### src/rtl/branch_history_table.sv
// Direct-mapped branch target buffer with 2-bit saturating direction counters.
// Fetch lookup is combinational; execute-stage resolution trains the table and counts branches/misses.
module branch_history_table #(
  parameter int IDX_W = 4,
  parameter int TAG_W = 8
) (
  input  logic        clk,
  input  logic        reset,
  input  logic [31:0] PCF,
  output logic        PredTakenF,
  output logic [31:0] PredTargetF,
  input  logic        BranchE,
  input  logic [31:0] PCE,
  input  logic        TakenE,
  input  logic [31:0] TargetE,
  input  logic        PredTakenE,
  input  logic [31:0] PredTargetE,
  output logic        MispredictE,
  output logic [31:0] BranchCount,
  output logic [31:0] MissCount
);

  localparam int ENTRIES = 1 << IDX_W;

  logic             valid_q  [ENTRIES];
  logic             valid_d  [ENTRIES];
  logic [TAG_W-1:0] tag_q    [ENTRIES];
  logic [TAG_W-1:0] tag_d    [ENTRIES];
  logic [31:0]      target_q [ENTRIES];
  logic [31:0]      target_d [ENTRIES];
  logic [1:0]       ctr_q    [ENTRIES];
  logic [1:0]       ctr_d    [ENTRIES];
  logic [31:0]      branch_cnt_q, branch_cnt_d;
  logic [31:0]      miss_cnt_q, miss_cnt_d;

  logic [IDX_W-1:0] idx_f, idx_e;
  logic [TAG_W-1:0] tag_f, tag_e;
  logic             hit_f, hit_e;
  logic             unused_pce_bits;

  function automatic logic [1:0] ctr_sat(input logic [1:0] c, input logic up);
    logic [1:0] r;
    r = c;
    if (up && c != 2'b11)
      r = c + 2'b01;
    else if (!up && c != 2'b00)
      r = c - 2'b01;
    return r;
  endfunction

  function automatic logic [31:0] cnt_sat_inc(input logic [31:0] c);
    return (c == 32'hFFFF_FFFF) ? c : c + 32'd1;
  endfunction

  assign idx_f = PCF[IDX_W+1:2];
  assign tag_f = PCF[IDX_W+TAG_W+1:IDX_W+2];
  assign idx_e = PCE[IDX_W+1:2];
  assign tag_e = PCE[IDX_W+TAG_W+1:IDX_W+2];
  assign unused_pce_bits = ^{PCE[1:0], PCE[31:IDX_W+TAG_W+2]};

  assign hit_f = valid_q[idx_f] && (tag_q[idx_f] == tag_f);
  assign hit_e = valid_q[idx_e] && (tag_q[idx_e] == tag_e);

  // Fetch lookup sees registered contents only, so same-cycle updates appear next cycle.
  assign PredTakenF  = hit_f && ctr_q[idx_f][1];
  assign PredTargetF = PredTakenF ? target_q[idx_f] : PCF + 32'd4;

  assign MispredictE = BranchE && ((PredTakenE != TakenE) ||
                                   (TakenE && (PredTargetE != TargetE)));

  assign BranchCount = branch_cnt_q;
  assign MissCount   = miss_cnt_q;

  always_comb begin
    valid_d      = valid_q;
    tag_d        = tag_q;
    target_d     = target_q;
    ctr_d        = ctr_q;
    branch_cnt_d = branch_cnt_q;
    miss_cnt_d   = miss_cnt_q;
    if (BranchE) begin
      branch_cnt_d = cnt_sat_inc(branch_cnt_q);
      if (hit_e) begin
        ctr_d[idx_e] = ctr_sat(ctr_q[idx_e], TakenE);
        if (TakenE)
          target_d[idx_e] = TargetE;
      end else if (TakenE) begin
        // Taken miss evicts whatever alias occupies this slot.
        valid_d[idx_e]  = 1'b1;
        tag_d[idx_e]    = tag_e;
        target_d[idx_e] = TargetE;
        ctr_d[idx_e]    = 2'b10;
      end
    end
    if (MispredictE)
      miss_cnt_d = cnt_sat_inc(miss_cnt_q);
  end

  always_ff @(posedge clk or negedge reset) begin
    if (!reset) begin
      for (int i = 0; i < ENTRIES; i++) begin
        valid_q[i]  <= 1'b0;
        tag_q[i]    <= '0;
        target_q[i] <= '0;
        ctr_q[i]    <= 2'b00;
      end
      branch_cnt_q <= '0;
      miss_cnt_q   <= '0;
    end else begin
      valid_q      <= valid_d;
      tag_q        <= tag_d;
      target_q     <= target_d;
      ctr_q        <= ctr_d;
      branch_cnt_q <= branch_cnt_d;
      miss_cnt_q   <= miss_cnt_d;
    end
  end

endmodule
### config.mk
export PLATFORM = ihp-sg13g2
export DESIGN_NAME = branch_history_table
export DESIGN_NICKNAME = d
export VERILOG_FILES = /design/src/rtl/branch_history_table.sv
export SDC_FILE = /design/constraint.sdc
export NUM_CORES = 2
export LEC_CHECK = 0
export BUFFER_PORTS_ARGS = -buffer_cell sg13g2_buf_2
export CAP_MARGIN = 0
export CORE_MARGIN = 20
export CORE_UTILIZATION = 30
export CTS_CLUSTER_DIAMETER = 80
export CTS_CLUSTER_SIZE = 5
export DETAILED_ROUTE_END_ITERATION = 8
export PLACE_DENSITY_LB_ADDON = 0.05
export SLEW_MARGIN = 25
export SYNTH_ARGS = -nofsm -noshare
export SYNTH_HDL_FRONTEND = slang
export SYNTH_SLANG_ARGS = --single-unit
### constraint.sdc
create_clock -name clk -period 3.4 [get_ports clk]
set_clock_uncertainty 0.05 [all_clocks]
set_input_delay 1.02 -clock clk [delete_from_list [all_inputs] [get_ports clk]]
set_output_delay 1.02 -clock clk [all_outputs]
set_load 0.005 [all_outputs]
After elaboration in Yosys (flattened, before gate mapping)

Cells that the tools add are included.

Word-level logic and storage cells: 146
Memory bits (read-only): 0
Flip-flop bits (word level): 752
Memories: 0
RAM bits: 0
Output and inout port bits: 98
Bits in latches: 0

Bitwise operators: 9
Equality and inequality tests: 7
Div/mod/pow operators: 0
Multiplexer cells: 39
Shifts and indexed selects: 0
Add/sub/neg operators: 5
Order comparisons: 3
Reductions and logical operators: 17
Multipliers: 0

Operator list:

| operator                                                  | number |
|---|---|
| bitwise mux 512 bit                                       | 1 |
| 2-to-1 mux 32 bit                                         | 6 |
| binary-select mux 32 bit (select 4 bit)                   | 1 |
| bitwise mux 128 bit                                       | 1 |
| demux 32 bit (select 4 bit)                               | 1 |
| adder 32 x 1 -> 32 bit (second input constant)            | 2 |
| binary-select mux 8 bit (select 4 bit)                    | 2 |
| == test 32 bit (second input constant)                    | 2 |
| 2-to-1 mux 8 bit                                          | 5 |
| adder 32 x 3 -> 32 bit (second input constant)            | 1 |
| bitwise mux 32 bit                                        | 1 |
| demux 8 bit (select 4 bit)                                | 1 |
| inequality test 32 bit                                    | 1 |
| OR 16 bit                                                 | 2 |
| 2-to-1 mux 2 bit                                          | 9 |
| AND 16 bit                                                | 1 |
| binary-select mux 2 bit (select 4 bit)                    | 2 |
| == test 8 bit                                             | 2 |
| NOT 16 bit                                                | 1 |
| greater-or-equal comparator 5 bit (second input constant) | 2 |
| NOT 4 -> 5 bit                                            | 2 |
| binary-select mux 1 bit (select 4 bit)                    | 2 |
| demux 2 bit (select 4 bit)                                | 1 |
| logical AND 1 bit                                         | 8 |
| 13 further kinds                                          | 23 |

Longest topological paths before layout

Depth after elaboration: 12
Mapped depth: 15

Least setup slack after synthesis

No wires, ideal clock.

Path kind: input to output
Start point: input port PCF[4]
End point: output port PredTargetF[31]
Cell stages on the path: 12
Path buffers: 4
Arrival time: 2.455 ns
Setup slack: -0.125 ns
Path through: buf_8 nand4_1 or4_1 buf_4 nor3_2 and4_1 buf_8 and3_2 buf_8 nand4_1 xnor2_1 mux2_1

Longest elaborated chain between the ends: 8

Ends and longest elaborated chain:

| what                                                 | RTL line   | RTL |
|---|---|---|
| from (decl)                                          | 9          | `input logic [31:0] PCF,` |
| NOT 4 -> 5 bit (not written as such)                 | 61, 65, 66 |  |
| binary-select mux 8 bit (select 4 bit)               | 61         | `assign hit_f = valid_q[idx_f] && (tag_q[idx_f] == tag_f);` |
| 2-to-1 mux 8 bit (not written as such) (2 in series) | 61         |  |
| == test 8 bit                                        | 61         |  |
| logical AND 1 bit                                    | 61         |  |
| logical AND 1 bit                                    | 65         | `assign PredTakenF = hit_f && ctr_q[idx_f][1];` |
| 2-to-1 mux 32 bit *                                  | 66         | `assign PredTargetF = PredTakenF ? target_q[idx_f] : PCF + 32'd4;` |
| to (decl)                                            | 11         | `output logic [31:0] PredTargetF,` |

Every way passes the cells marked *; elsewhere a longest branch is shown, timed or not. The select of a mux whose other input is x is not followed.

Final worst setup path

Start point: input port PCF[2]
End point: output port PredTargetF[25]

The elaborated chain is that of the path after synthesis.

==> flow_summary.ini <==
[outcome]
status = finished, violations left
violations = fanout limit, setup timing

[clock_network]
insertion_delay_ns = 0.42
clockBufferDepth = 4
root_buffer = buf_16
h-tree-depth = 5
cts_tree = done
numClockSinks = 752
cts_buffers = 202
clk_pin_slew_ns = 0.02

[grt]
grtUsageTotal_pct = 8.269
grt_max_degree = 17
grt_remaining_overflow = 0
grt_pass1_wl_um = 243700
grt_pass1_vias = 26730
grt_antenna_before_repair = 1

[final_layout]
nets = 3454
layout_commonest_cell = dfrbpq_1
n_fill_cell = 13470
layout_common_cells = dfrbpq_1 (752), mux2_1 (706), buf_1 (394)
syn2layout_area_growth_pct = 20.81
n_antenna_cell = 0
utilization_pct = 36.62
drive_gt1_share_pct = 19.55

[power]
clkPwrFrac_pct = 41.7
peakVddDrop_v = 0.007945
p_int_uw = 24720
power.switching_uw = 5276
p_seq_share_pct = 49.2
p_leak_uw = 9.609
power-per-cell-area_mw_per_mm2 = 364.2
p_comb_share_pct = 9.1
p_sw_share_pct = 17.59

[drt]
routed_wl_um = 172500
drtIter0Drc = 936
route.vias.total = 23430
drc_errors = 0
wire_per_inst_um = 51.74
dr.pass1.iters = 4
via_per_inst = 7.024
drtAntennaViolNets = 0

[worst_hold_path]
hp-class = flip-flop to flip-flop
holdPathEnd = MissCount[28]$_DFFE_PN0P_
worstHoldStart = MissCount[28]$_DFFE_PN0P_
worstHoldPathCells = 1

[logic_synthesis]
syn_inst = 2626
synthDistinctLibCells = 35
ys_warn_count = 1
netlist_area_sq_mm = 0.06819
synth_seq_cells = 752
avgSynthCellArea_sq_um = 25.97
ys_seq_area_share_pct = 54.02
synth_nets = 2759

[timing]
fanout_violations = 1
hold_viol = 0
finalSetupViolCount = 33
fmax_mhz = 248.7
slew_headroom_pct = 73.72
grt_setup_unrepaired = true
fin_crit_sh_pct = 118.3
slew_violations = 0
worst_slack_ns = -0.6213
timing.final.crit_period_ns = 4.021
hold_slack_ns = 0.2382
worst_slew_pin_slew_ns = 0.6588
setup_tns_ns = -18.18

[floorplanning]
fp.dieW_um = 516.8
rows = 125
dieArea_sq_mm = 0.2671
taps = 0
core_sq_mm = 0.2250
start_util_pct = 30.31
io_pins = 231
dieHeight_um = 516.8

[critical_path]
reg2reg_slack_ns = 1.16
worstPathArrival_ns = 2.95
cp_max_fo = 5
end_kind = output pin
r2r-start = tag_q[65]$_DFFE_PN0P_
worstPathRequired_ns = 2.33
regToRegEndpoint = tag_q[10]$_DFFE_PN0P_
r2r_cells = 10
path_class = input pin to output pin
worstSetupStartpointType = input pin

[place]
dp.final_hpwl_um = 129700
gp_congestion = 0.4760
portBuffers = 210

[job]
cap_violations = 0
## through the flow
step                cells  worst slack [ns]  instance area [sq um]  power (uW)
floorplan            2626           -0.1120                  68200       16540
global placement     3108           -0.8323                  72410       17550
detailed placement   3108           -0.7942                  72410       17580
CTS                  3332           -0.7059                  82330       30140
global route         3335           -0.8140                  82380       30890
finish               3335           -0.6213                  82380       30000
## synthesized netlist by cell type (all sizes together)
library cell / count / share of area (%)
xnor2: 80 / 1.7
nor2: 51 / 0.55
a22oi: 2 / 0.032
buf: 307 / 4.5
nand3b: 3 / 0.056
mux4: 233 / 13
mux2: 712 / 19
nor3: 36 / 0.53
a21o: 3 / 0.056
xor2: 53 / 1.1
nand4: 23 / 0.37
and4: 8 / 0.17
and3: 9 / 0.17
nor4: 31 / 0.72
nand3: 61 / 0.81
o21ai: 47 / 0.63
or2: 16 / 0.21
and2: 22 / 0.29
dfrbpq: 752 / 54
nand2b: 25 / 0.33
or4: 3 / 0.064
inv: 20 / 0.16
nor2b: 38 / 0.51
nand2: 74 / 0.79
a221oi: 1 / 0.021
a21oi: 16 / 0.21
## worst max-delay path by stage
| stage | start | slack [ns] | cells past startpoint | endpoint |
|---|---|---|---|---|
| 2_1_floorplan | PCF[3] | -0.11 | 12 | PredTargetF[31] |
| 3_3_place_gp | PCF[2] | -0.83 | 15 | PredTargetF[15] |
| 3_5_place_dp | PCF[2] | -0.79 | 15 | PredTargetF[27] |
| 4_1_cts | PCF[3] | -0.71 | 15 | PredTargetF[27] |
| 5_1_grt | PCF[2] | -0.81 | 15 | PredTargetF[29] |
| 6_report | PCF[2] | -0.62 | 15 | PredTargetF[25] |
## flip-flops by register name, indices dropped and copies added, names as in the netlist
signal and count:
target_q 512, valid_q 16, tag_q 128, ctr_q 32, BranchCount 32, MissCount 32
## routing by layer
metal | vias up | wire (um) | part of all wire (%) | GRT usage, %
Metal1 | 11850 | - | - | -
Metal2 | 11470 | 88540 | 51 | 18.83
Metal3 | 107 | 83450 | 48 | 14.57
Metal4 | 2 | 558 | 0.32 | 0.02789
Metal5 | - | 6 | 0.0035 | 0
## area by class of cell
type,count,area [sq um],share of cell area [%]
Clock buffer,210,9504,11.54
Clock inverter,8,47.17,0.05726
Inverter,20,116.1,0.1410
Multi-Input combinational cell,1547,28240,34.27
Sequential cell,752,36840,44.72
Timing Repair Buffer,798,7640,9.274
## cells by family (layout without fill, tap and decap cells)
family | after synthesis | after routing | synth area share (%)
compound gates | 69 | 69 | 0.9471
buf+inv | 327 | 1036 | 4.670
mux | 945 | 945 | 31.96
flops | 752 | 752 | 54.02
xor+xnor | 133 | 133 | 2.831
simple gates | 400 | 400 | 5.566
## power groups by stage
stage,Combinational (uW),Sequential [uW],Clock [uW]
finish,2740,14800,12500
global route,2980,14900,13000
CTS,2770,14800,12600
detailed placement,2740,14800,0
global placement,2730,14800,0
floorplan,1970,14600,0
## what timing repair did
| item | 4_1_cts | 5_1_grt |
|---|---|---|
| hold buffers | 0 | 0 |
| resized for setup | 34 | 9 |
| pin swaps | 11 | 11 |
| setup buffers | 6 | 4 |
| endpoints found under the hold margin | 0 | 0 |
| endpoints found under the setup margin | 34 | 34 |
## worst max-delay path: stages
cell     delay [ns]
buf_16         0.06
buf_1          0.07
buf_2          0.15
nand4_1        0.15
or4_1          0.21
buf_4          0.11
nor3_2         0.13
buf_8          0.12
nand3_1        0.18
buf_1          0.14
nor3_2         0.15
nand3_1        0.14
xnor2_1        0.12
mux2_1         0.12
buf_2          0.08
Power figures use the tool's default switching activity.
